--- src/rtl/shift_history_display_if.sv ---
// Bus between the board-facing test/driver side and the history display stage.
//   din      : 8-bit shifter result offered for capture
//   cap_btn  : raw capture button (active-high, bouncy)
//   clr_btn  : raw clear button (active-high, bouncy)
//   count    : number of valid history entries, 0..4
//   full     : high when count == 4
//   seg0..7  : active-low seven-segment digit patterns (bit7 = dp)
interface shift_history_display_if;
  logic [7:0] din;
  logic       cap_btn;
  logic       clr_btn;
  logic [2:0] count;
  logic       full;
  logic [7:0] seg0;
  logic [7:0] seg1;
  logic [7:0] seg2;
  logic [7:0] seg3;
  logic [7:0] seg4;
  logic [7:0] seg5;
  logic [7:0] seg6;
  logic [7:0] seg7;

  modport master (
    output din, cap_btn, clr_btn,
    input  count, full, seg0, seg1, seg2, seg3, seg4, seg5, seg6, seg7
  );

  modport slave (
    input  din, cap_btn, clr_btn,
    output count, full, seg0, seg1, seg2, seg3, seg4, seg5, seg6, seg7
  );
endinterface

--- src/rtl/shift_history_display.sv ---
// Debounces capture/clear buttons, keeps a 4-deep history of captured shifter
// results and shows them as hex on eight seven-segment digits (newest on
// seg1:seg0).
//   clk  : system clock, rising edge
//   rst  : synchronous active-low reset
//   bus  : shift_history_display_if.slave (din, buttons in; count, full, seg0..7 out)
module shift_history_display #(
  parameter int unsigned DEBOUNCE_CYCLES = 500000
) (
  input  logic                    clk,
  input  logic                    rst,
  shift_history_display_if.slave  bus
);

  localparam int unsigned CW    = (DEBOUNCE_CYCLES > 1) ? $clog2(DEBOUNCE_CYCLES) : 1;
  localparam int unsigned DEPTH = 4;
  localparam logic [CW-1:0] CNT_LAST = CW'(DEBOUNCE_CYCLES - 1);

  // Active-low hex patterns, dp off; index = nibble value.
  localparam logic [15:0][7:0] HEX = {
    8'h8E, 8'h86, 8'hA1, 8'hC6, 8'h83, 8'h88, 8'h90, 8'h80,
    8'hF8, 8'h82, 8'h92, 8'h99, 8'hB0, 8'hA4, 8'hF9, 8'hC0
  };

  // Bit 0 = capture button, bit 1 = clear button.
  logic [1:0]         btn_raw;
  logic [1:0]         s1;
  logic [1:0]         s2;
  logic [1:0]         db;
  logic [1:0]         db_d;
  logic [1:0][CW-1:0] cnt;
  logic [1:0]         press_c;

  logic [DEPTH-1:0][7:0] ent;
  logic [2:0]            count;
  logic                  full;
  logic [7:0][7:0]       seg_n;
  logic [7:0][7:0]       seg_q;

  assign btn_raw = {bus.clr_btn, bus.cap_btn};

  // Synchronizers and per-button debounce counters.
  always_ff @(posedge clk) begin
    if (!rst) begin
      s1   <= '0;
      s2   <= '0;
      db   <= '0;
      db_d <= '0;
      cnt  <= '0;
    end else begin
      s1   <= btn_raw;
      s2   <= s1;
      db_d <= db;
      for (int b = 0; b < 2; b++) begin
        if (s2[b] == db[b]) begin
          cnt[b] <= '0;
        end else if (cnt[b] == CNT_LAST) begin
          db[b]  <= s2[b];
          cnt[b] <= '0;
        end else begin
          cnt[b] <= cnt[b] + CW'(1);
        end
      end
    end
  end

  // One-cycle press on debounced rising edge only.
  assign press_c = db & ~db_d;

  // History shift register; clear dominates a simultaneous capture.
  always_ff @(posedge clk) begin
    if (!rst) begin
      ent   <= '0;
      count <= '0;
      full  <= 1'b0;
    end else if (press_c[1]) begin
      ent   <= '0;
      count <= '0;
      full  <= 1'b0;
    end else if (press_c[0]) begin
      ent <= {ent[DEPTH-2:0], bus.din};
      if (count != 3'(DEPTH)) begin
        count <= count + 3'd1;
      end
      full <= (count >= 3'(DEPTH - 1));
    end
  end

  // Digit patterns from the current history; entries beyond count are blank.
  always_comb begin
    seg_n = {8{8'hFF}};
    for (int k = 0; k < DEPTH; k++) begin
      if (3'(k) < count) begin
        seg_n[2*k]   = HEX[ent[k][3:0]];
        seg_n[2*k+1] = HEX[ent[k][7:4]];
      end
    end
    seg_n[7][7] = ~full;
  end

  always_ff @(posedge clk) begin
    if (!rst) begin
      seg_q <= {8{8'hFF}};
    end else begin
      seg_q <= seg_n;
    end
  end

  assign bus.count = count;
  assign bus.full  = full;
  assign bus.seg0  = seg_q[0];
  assign bus.seg1  = seg_q[1];
  assign bus.seg2  = seg_q[2];
  assign bus.seg3  = seg_q[3];
  assign bus.seg4  = seg_q[4];
  assign bus.seg5  = seg_q[5];
  assign bus.seg6  = seg_q[6];
  assign bus.seg7  = seg_q[7];

endmodule

--- src/flat_wrapper.sv ---
// flat-port wrapper written by rule: the top's interface ports become plain ports
module shift_history_display_flat 
#(
  parameter int unsigned DEBOUNCE_CYCLES = 500000
)
  (clk, rst, bus_din, bus_cap_btn, bus_clr_btn, bus_count, bus_full, bus_seg0, bus_seg1, bus_seg2, bus_seg3, bus_seg4, bus_seg5, bus_seg6, bus_seg7);
  shift_history_display_if bus_i ();
  input  logic clk;
  input  logic rst;
  input wire logic [$bits(bus_i.din)-1:0] bus_din;
  input wire logic [$bits(bus_i.cap_btn)-1:0] bus_cap_btn;
  input wire logic [$bits(bus_i.clr_btn)-1:0] bus_clr_btn;
  output wire logic [$bits(bus_i.count)-1:0] bus_count;
  output wire logic [$bits(bus_i.full)-1:0] bus_full;
  output wire logic [$bits(bus_i.seg0)-1:0] bus_seg0;
  output wire logic [$bits(bus_i.seg1)-1:0] bus_seg1;
  output wire logic [$bits(bus_i.seg2)-1:0] bus_seg2;
  output wire logic [$bits(bus_i.seg3)-1:0] bus_seg3;
  output wire logic [$bits(bus_i.seg4)-1:0] bus_seg4;
  output wire logic [$bits(bus_i.seg5)-1:0] bus_seg5;
  output wire logic [$bits(bus_i.seg6)-1:0] bus_seg6;
  output wire logic [$bits(bus_i.seg7)-1:0] bus_seg7;
  assign bus_i.din = bus_din;
  assign bus_i.cap_btn = bus_cap_btn;
  assign bus_i.clr_btn = bus_clr_btn;
  assign bus_count = bus_i.count;
  assign bus_full = bus_i.full;
  assign bus_seg0 = bus_i.seg0;
  assign bus_seg1 = bus_i.seg1;
  assign bus_seg2 = bus_i.seg2;
  assign bus_seg3 = bus_i.seg3;
  assign bus_seg4 = bus_i.seg4;
  assign bus_seg5 = bus_i.seg5;
  assign bus_seg6 = bus_i.seg6;
  assign bus_seg7 = bus_i.seg7;
  shift_history_display #(.DEBOUNCE_CYCLES(DEBOUNCE_CYCLES)) u_core (.clk(clk), .rst(rst), .bus(bus_i));
endmodule
--- config.mk ---
export PLATFORM = asap7
export DESIGN_NAME = shift_history_display_flat
export DESIGN_NICKNAME = d
export VERILOG_FILES = /design/src/rtl/shift_history_display_if.sv /design/src/rtl/shift_history_display.sv /design/src/flat_wrapper.sv
export SDC_FILE = /design/constraint.sdc
export NUM_CORES = 1
export LEC_CHECK = 0
export BUFFER_PORTS_ARGS = -buffer_cell BUFx2_ASAP7_75t_R
export CELL_PAD_IN_SITES_DETAIL_PLACEMENT = 1
export CELL_PAD_IN_SITES_GLOBAL_PLACEMENT = 2
export CORE_UTILIZATION = 39
export CORNER = BC
export DETAILED_ROUTE_END_ITERATION = 6
export GPL_TIMING_DRIVEN = 0
export PLACE_DENSITY_LB_ADDON = 0.05
export SKIP_LAST_GASP = 1
export SLEW_MARGIN = 15
export SYNTH_ARGS = -nofsm -noshare
export SYNTH_HDL_FRONTEND = slang
export SYNTH_SLANG_ARGS = --single-unit
--- constraint.sdc ---
# times in ps, capacitances in fF
create_clock -name clk -period 195 [get_ports clk]
set_input_delay 9.75 -clock clk [delete_from_list [all_inputs] [get_ports clk]]
set_output_delay 9.75 -clock clk [all_outputs]
set_load 0.5 [all_outputs]
==> flow_summary.ini, run 1 <==
[die]
rows = 58
dieHeight_um = 17.8
dieArea_um2 = 316
die_width_um = 17.8
core_um2 = 246
ios = 80
start_util = 0.394

[sta]
slew_headroom = 0.848
rsz0062_at_grt = false
whs_ps = 6.64
fin_tns_setup_ps = 0
slew_viol_final = 0
fin_crit_ps = 190
setup_viol = 0
final-hold-violation-count = 0
fin_ws_ps = 5.35
finalClockSkew_ps = 3.67
max_freq_mhz = 5270
finalCritPeriodShare = 0.973
tightestPinTransition_ps = 48.7

[drt]
vias_per_cell = 6.74
m4RoutedLength_um = 80
drc = 0
ant_nets = 0
initialDrtViolationCount = 203
wl_m2_um = 791
num_vias = 6841
dr_wl_m3_um = 994
drtPass1Iterations = 4
avgRoutedWirePerCell_um = 1.89
wl_um = 1920

[power_and_ir_drop]
peakVddDrop_mv = 6.42
clkPwrFrac = 0.540
power_frac_seq = 0.444
p_switching_uw = 467
switching_share = 0.192
internal_power_mw = 1.96
p_per_area_nw_per_um2 = 21200
power_frac_comb = 0.016
static-leakage-power_nw = 80.2

[setup_path]
r2r_end = u_core.cnt[13]
r2r-start = u_core.cnt[1]
worst-r2r-cell-count = 5
cp_data_arrival_time_ps = 244
worstSetupPathType = flip-flop to flip-flop
worst_setup_path_start_kind = flip-flop
end_kind = flip-flop
critical_path_peak_fanout = 10
required_ps = 249
regToRegSetupSlack_ps = 5

[clocking]
htreeDepth = 4
cts_buffers = 17
cts_tree = built
insertion_delay_ps = 62
clk_transition_reported_paths_ps = 12
cts_root_buf = BUFx4
cts_sinks = 139
cts_max_path_buffers = 2

[synthesis]
ys.warnings.count = 1
ys_seq_area_frac = 0.418
avgSynthCellArea_um2 = 0.128
ys.flop_type = DFFHQNx1
netlist_area_um2 = 96.9
ys_ff_latch = 139
ys_types = 38
syn_inst = 760
synthArstFlopShare = 0

[final_layout]
largest_reg_flops = 38
multi_input_area_um2 = 46.8
final_cell_count_no_fill = 1015
num_antenna_cells = 0
layout_commonest_cell = BUFx2
fillers = 1609
drive_gt1_frac = 0.386
nets = 899
area_delta_synth_final_pct = 17.9
final-seq-area_um2 = 40.5
top_register = u_core.cnt
mostFrequentLayoutCells = BUFx2, DFFHQNx1, INVx1

[worst_hold_path]
worstHoldStart = bus_din[2]
hp-class = primary input to flip-flop
min_to = u_core.ent[2]
holdPathStages = 5

[outcome]
status = completed

[global_route]
grt_pass1_vias = 6838
grt_use_total = 0.0736
grt_pass1_wl_um = 3120
grt_max_degree = 17
overflow = 0

[place]
port_buffers = 72
dp_slack_ps = -0.858
place.gp.congestion = 0.542
post-place-cells = 954
hpwl_um = 1410

[run]
drv_cap = 0
==> metal layers <==
metal | up-vias | share of wire | global-route usage
M1 | 2829 | - | -
M4 | 64 | 0.042 | 0.0194
M6 | 0 | 0 | 0
M7 | - | 0 | 0
M3 | 245 | 0.52 | 0.158
M2 | 3703 | 0.41 | 0.157
M5 | 0 | 0.029 | 0.0223
==> area by class of cell <==
cell class / count / area share
inverter: 114 / 0.0436
buffer: 59 / 0.0399
tie: 7 / 0.00268
clock buffer: 26 / 0.0511
clock inverter: 5 / 0.00344
timing repair buffer: 102 / 0.0653
tap: 116 / 0.0296
multi-input combinational: 447 / 0.410
sequential: 139 / 0.355
==> cells in the mapped netlist, types with 3 or more instances <==
cell | count | area (µm²)
AND2x2 | 53 | 4.64
BUFx6f | 3 | 0.437
XOR2x2 | 11 | 1.76
AO221x1 | 41 | 5.98
AO21x1 | 55 | 4.81
NOR2x1 | 28 | 2.45
OR3x1 | 63 | 5.51
OR2x2 | 6 | 0.525
OR5x1 | 3 | 0.350
XNOR2x2 | 10 | 1.60
AND4x1 | 3 | 0.306
NOR3x1 | 3 | 0.481
MAJx2 | 8 | 1.05
BUFx3 | 3 | 0.262
OR4x1 | 10 | 1.02
AND3x1 | 46 | 4.02
DFFHQNx1 | 139 | 40.5
OA21x2 | 8 | 0.816
NAND2x1 | 23 | 2.01
INVx1 | 114 | 4.99
BUFx2 | 53 | 3.86
OAI21x1 | 13 | 1.52
AO31x2 | 3 | 0.700
OA211x2 | 43 | 5.02
==> kinds of logic after synthesis <==
| kind of cell | Yosys count | synth area share |
|---|---|---|
| AO/OA/AOI/OAI | 166 | 0.200 |
| XOR/XNOR | 21 | 0.0347 |
| adder cells (fa/ha/maj) | 8 | 0.0108 |
| buffers and inverters | 173 | 0.0985 |
| flip-flops | 139 | 0.418 |
| other | 1 | 0.000451 |
| AND/OR/NAND/NOR | 252 | 0.238 |
==> worst max-delay path by stage <==
| stage | from | endpoint | slack (ps) | cells after the start |
|---|---|---|---|---|
| 6_report | u_core.cnt[1] | u_core.cnt[13] | 5 | 5 |
| 5_1_grt | u_core.cnt[1] | u_core.cnt[13] | 0.08 | 5 |
| 4_1_cts | u_core.cnt[0] | u_core.cnt[13] | 3 | 5 |
| 3_5_place_dp | u_core.cnt[0] | u_core.cnt[10] | -0.9 | 5 |
| 3_3_place_gp | u_core.cnt[0] | u_core.cnt[10] | 2 | 5 |
| 2_1_floorplan | u_core.cnt[0] | u_core.cnt[10] | 7 | 5 |
==> worst max-delay path, cell delays in order, from the launching register on <==
cell and delay (ps):
DFFHQNx1 46, OR5x1 39, BUFx6f 20, OR4x1 34
XOR2x2 29, AND2x4 13
==> through the flow <==
step | instance area [µm²] | power, mW | utilization
final | 114 | 2.43 | 0.465
after global routing | 114 | 2.48 | 0.465
after CTS | 114 | 2.44 | 0.464
after detailed placement | 106 | 1.14 | 0.430
after global placement | 106 | 1.14 | 0.430
after floorplan | 97.2 | 1.13 | -
==> what timing repair did <==
item,CTS,global route
resized for setup,0,1
hold endpoints to repair,22,0
setup buffers,0,2
hold buffers,28,0
endpoints found under the setup margin,0,3
==> power by group through the flow <==
| stage | clock network (mW) | logic [mW] | registers [mW] |
|---|---|---|---|
| after detailed placement | 0 | 0.0256 | 1.11 |
| after CTS | 1.33 | 0.0377 | 1.08 |
| after global routing | 1.36 | 0.0409 | 1.08 |
| after global placement | 0 | 0.0253 | 1.11 |
| after floorplan | 0 | 0.0174 | 1.11 |
| final | 1.31 | 0.0385 | 1.08 |
Note: power is estimated with default switching activity, not from simulation.
==> run 2, diff against run 1 <==
Settings changed: CORE_UTILIZATION 39 to 35.
==> run 2 against run 1 <==
  * Largest power group unchanged
  * Critical path depth is the same
  * Critical endpoint is now u_core.cnt[10]
  * Die area up 10%
  * Worst setup slack got worse by 0.88 ps
  * Non-clock buffer count unchanged
  * Largest cell class unchanged
==> flow_summary.ini, run 2 (synthesis gave the netlist of run 1 again) <==
[die]
start_util = 0.355
die_width_um = 18.6
dieArea_um2 = 348
rows = 61
ios = 80
dieHeight_um = 18.6
core_um2 = 273

[drt]
initialDrtViolationCount = 200
ant_nets = 0
vias_per_cell = 6.64
wl_um = 1930
num_vias = 6788
drc = 0
avgRoutedWirePerCell_um = 1.89
drtPass1Iterations = 4

[place]
dp_slack_ps = -1.14
post-place-cells = 960
port_buffers = 72
hpwl_um = 1440
place.gp.congestion = 0.541

[setup_path]
end_kind = flip-flop
cp-endpoint = u_core.cnt[10]
critPathLaunch = u_core.cnt[0]
critical_path_peak_fanout = 10
worst-r2r-cell-count = 5
worstSetupPathType = flip-flop to flip-flop
required_ps = 251
worst_setup_path_start_kind = flip-flop
r2r_end = u_core.cnt[10]
regToRegSetupSlack_ps = 4
cp_data_arrival_time_ps = 246
r2r-start = u_core.cnt[0]

[clocking]
insertion_delay_ps = 63
cts_max_path_buffers = 2
cts_buffers = 17
cts_tree = built
cts_sinks = 139
htreeDepth = 4
clk_transition_reported_paths_ps = 14
cts_root_buf = BUFx4

[worst_hold_path]
hp-class = primary input to flip-flop

[final_layout]
num_antenna_cells = 0
layout_commonest_cell = BUFx2
area_delta_synth_final_pct = 18.0
nets = 899
mostFrequentLayoutCells = BUFx2, DFFHQNx1, INVx1
drive_gt1_frac = 0.387
fillers = 1698
top_register = u_core.cnt
final_cell_count_no_fill = 1022
largest_reg_flops = 38

[power_and_ir_drop]
p_per_area_nw_per_um2 = 21100
static-leakage-power_nw = 80.1
total_power_mw = 2.42
peakVddDrop_mv = 6.66

[sta]
slew_viol_final = 0
rsz0062_at_grt = false
max_freq_mhz = 5250
finalClockSkew_ps = 4.25
slew_headroom = 0.848
final-hold-violation-count = 0
setup_viol = 0
finalCritPeriodShare = 0.977
fin_ws_ps = 4.47
fin_tns_setup_ps = 0
tightestPinTransition_ps = 48.6
fin_crit_ps = 191

[global_route]
grt_max_degree = 17
grt_pass1_wl_um = 3150
grt_pass1_vias = 6702
overflow = 0
grt_use_total = 0.0688

[outcome]
status = completed

[run]
drv_cap = 0
==> run 2: layout make-up <==
type / instances / area, µm² / area share
clock buffers: 27 / 5.80 / 0.0507
plain buffers: 59 / 4.56 / 0.0399
clock inverters: 5 / 0.394 / 0.00344
well taps: 122 / 3.56 / 0.0311
multi-input cells: 447 / 46.8 / 0.409
inverters: 114 / 4.99 / 0.0436
flip-flops and latches: 139 / 40.5 / 0.354
repair buffers: 102 / 7.46 / 0.0652
tie cells: 7 / 0.306 / 0.00268
==> run 2: critical path: stages (launching register included) <==
cell and delay [ps]:
DFFHQNx2 48, OR5x1 39, BUFx6f 20, OR4x1 34, XOR2x2 28, AND2x4 13
==> run 2: worst min-delay path by stage <==
stage / start / end / slack [ps] / depth (start not counted)
2_1_floorplan: bus_cap_btn / u_core.s1[0] / 12 / 1
3_3_place_gp: bus_cap_btn / u_core.s1[0] / 24 / 2
3_5_place_dp: bus_clr_btn / u_core.s1[1] / 24 / 2
4_1_cts: bus_din[5] / u_core.ent[5] / 4 / 5
5_1_grt: bus_din[5] / u_core.ent[5] / 4 / 5
6_report: bus_cap_btn / u_core.s1[0] / 6 / 6
==> run 2: repair_timing <==
item	in CTS	in global routing
hold buffers	28	0
endpoints found under the hold margin	22	0
endpoints found under the setup margin	0	2
setup buffers	0	2
resized for setup	0	1
==> run 2: where the power goes <==
group	leakage [nW]	internal (mW)	switching (mW)
sequential	20.6	1.08	0.00167
combinational	53.7	0.0220	0.0163
clock	5.84	0.847	0.454
total	80.1	1.95	0.472
==> run 2: metal layers <==
metal	part of all wire	wire (µm)	vias up	track usage
M1	-	-	2830	-
M2	0.41	802	3662	0.149
M3	0.51	988	231	0.146
M4	0.049	94	65	0.0187
M5	0.024	47	0	0.0205
M6	0	0	0	0
M7	0	0	-	0
==> run 2: metrics by stage <==
step | hold WS (ps) | utilization | cell area, µm²
3_3_place_gp | 24.4 | 0.388 | 106
5_1_grt | 3.73 | 0.419 | 114
4_1_cts | 3.77 | 0.418 | 114
2_1_floorplan | 11.9 | - | 97.2
6_report | 5.84 | 0.419 | 114
3_5_place_dp | 24.2 | 0.388 | 106
==> run 3, diff against run 2 <==
Clock period 195 ps to 170 ps, I/O delays scaled along.
==> run 3 against run 2 <==
  * The run now ends with negative setup slack unresolved
  * Clock-buffer cell count down 2
  * Highest routed layer unchanged
  * Sequential share of layout area down 0.71 points
  * Cell area up 2.2%
  * Register-to-register slack worse by 12 ps
  * Combinational power up 21%
==> flow_summary.ini, run 3 (synthesis gave the netlist of run 1 again) <==
[sta]
fin_ws_ps = -7.74
fin_tns_setup_ps = -14.4
slew_viol_final = 0
max_freq_mhz = 5630
finalClockSkew_ps = 5.46
rsz0062_at_grt = true
whs_ps = 2.94
tightestPinTransition_ps = 50.3
final-hold-violation-count = 0
slew_headroom = 0.843
setup_viol = 4
finalCritPeriodShare = 1.05
fin_crit_ps = 178

[clocking]
cts_tree = built
cts_sinks = 139
cts_root_buf = BUFx4
insertion_delay_ps = 64
htreeDepth = 4
clk_transition_reported_paths_ps = 16
cts_max_path_buffers = 2
cts_buffers = 17

[power_and_ir_drop]
internal_power_mw = 2.09
power_frac_comb = 0.018
power_frac_seq = 0.469
clkPwrFrac = 0.514
total_power_mw = 2.64
p_switching_uw = 544
peakVddDrop_mv = 7.94
static-leakage-power_nw = 84.8
switching_share = 0.206
p_per_area_nw_per_um2 = 22500

[setup_path]
cp_data_arrival_time_ps = 232
worstSetupPathType = flip-flop to flip-flop
critPathLaunch = u_core.cnt[1]
required_ps = 224
end_kind = flip-flop
worst_setup_path_start_kind = flip-flop
r2r-start = u_core.cnt[1]
critical_path_peak_fanout = 8

[final_layout]
drive_gt1_frac = 0.415
largest_reg_flops = 38
top_register = u_core.cnt
num_antenna_cells = 0
mostFrequentLayoutCells = BUFx2, DFFHQNx1, INVx1
layout_commonest_cell = BUFx2
area_delta_synth_final_pct = 20.7
nets = 932
utilization = 0.429
fillers = 1759

[drt]
m4RoutedLength_um = 100
dr_wl_m3_um = 1030
avgRoutedWirePerCell_um = 1.91
wl_um = 2020
num_vias = 6945
drtPass1Iterations = 4
initialDrtViolationCount = 207
drc = 0
ant_nets = 0
vias_per_cell = 6.58
wl_m2_um = 834

[die]
rows = 61
core_um2 = 273
ios = 80
dieArea_um2 = 348
die_width_um = 18.6
dieHeight_um = 18.6
start_util = 0.355

[outcome]
status = complete, but fails checks
failed_checks = negative setup slack

[place]
hpwl_um = 1440
port_buffers = 72
place.gp.congestion = 0.541
dp_slack_ps = -23.9

[global_route]
grt_use_total = 0.0704
grt_pass1_wl_um = 3230
overflow = 0
grt_max_degree = 17
grt_pass1_vias = 6965

[worst_hold_path]
worstHoldStart = bus_cap_btn
hp-class = primary input to flip-flop

[run]
drv_cap = 0
## run 3: changes by cell type in the layout (fill, tap and decap cells not counted)
cell,delta
NOR3x2,+1
BUFx3,+31
BUFx2,+1
BUFx24,-1
BUFx12,-2
DFFHQNx2,+5
DFFHQNx1,-5
NOR3x1,-1
INVx6,+1
INVx3,+1
BUFx6f,+2
## run 3: final timing paths
path                                        to  slack [ps]  cells past startpoint
worst max-delay path            u_core.cnt[13]          -8                      5
worst min-delay path              u_core.s1[0]           3                      6
worst max register to register  u_core.cnt[13]          -8                      5
worst min register to register    u_core.s2[0]          32                      1
## run 3: repair_timing
action | 4_1_cts | 5_1_grt
resized for setup | 7 | 2
pin swaps | 9 | 6
endpoints found under the setup margin | 29 | 26
hold buffers | 28 | 0
setup buffers | 25 | 9
hold endpoints to repair | 22 | 0
cloned | 0 | 1
## run 3: final cells by class
| cell class | count | area (µm²) | area share |
|---|---|---|---|
| buffer | 59 | 4.64 | 0.0396 |
| clock buffer | 25 | 4.97 | 0.0425 |
| clock inverter | 7 | 0.583 | 0.00498 |
| inverter | 114 | 4.99 | 0.0426 |
| multi-input combinational | 447 | 46.9 | 0.401 |
| sequential | 139 | 40.6 | 0.347 |
| tap | 122 | 3.56 | 0.0304 |
| tie | 7 | 0.306 | 0.00262 |
| timing repair buffer | 135 | 10.4 | 0.0888 |
## run 3: routing by layer
layer	GRT usage	part of all wire
M2	0.152	0.41
M3	0.150	0.51
M4	0.0196	0.050
M5	0.0202	0.026
M6	0	0
M7	0	0
## run 3: worst max-delay path: stages, from the launching register on
cell,delay [ps]
DFFHQNx1,39
OR5x1,39
BUFx6f,18
OR4x1,31
XOR2x2,27
AND2x4,13
## run 3: per-stage QoR
step,instances,cell area (µm²)
after floorplan,766,97.2
after global placement,960,106
after detailed placement,960,106
after CTS,1045,116
after global routing,1055,117
final,1055,117
## run 3: power groups by stage
stage	registers [mW]	clock network, mW	logic (mW)
3_3_place_gp	1.28	0	0.0292
3_5_place_dp	1.28	0	0.0294
6_report	1.24	1.35	0.0464
5_1_grt	1.23	1.41	0.0492
4_1_cts	1.24	1.37	0.0457
2_1_floorplan	1.28	0	0.0200
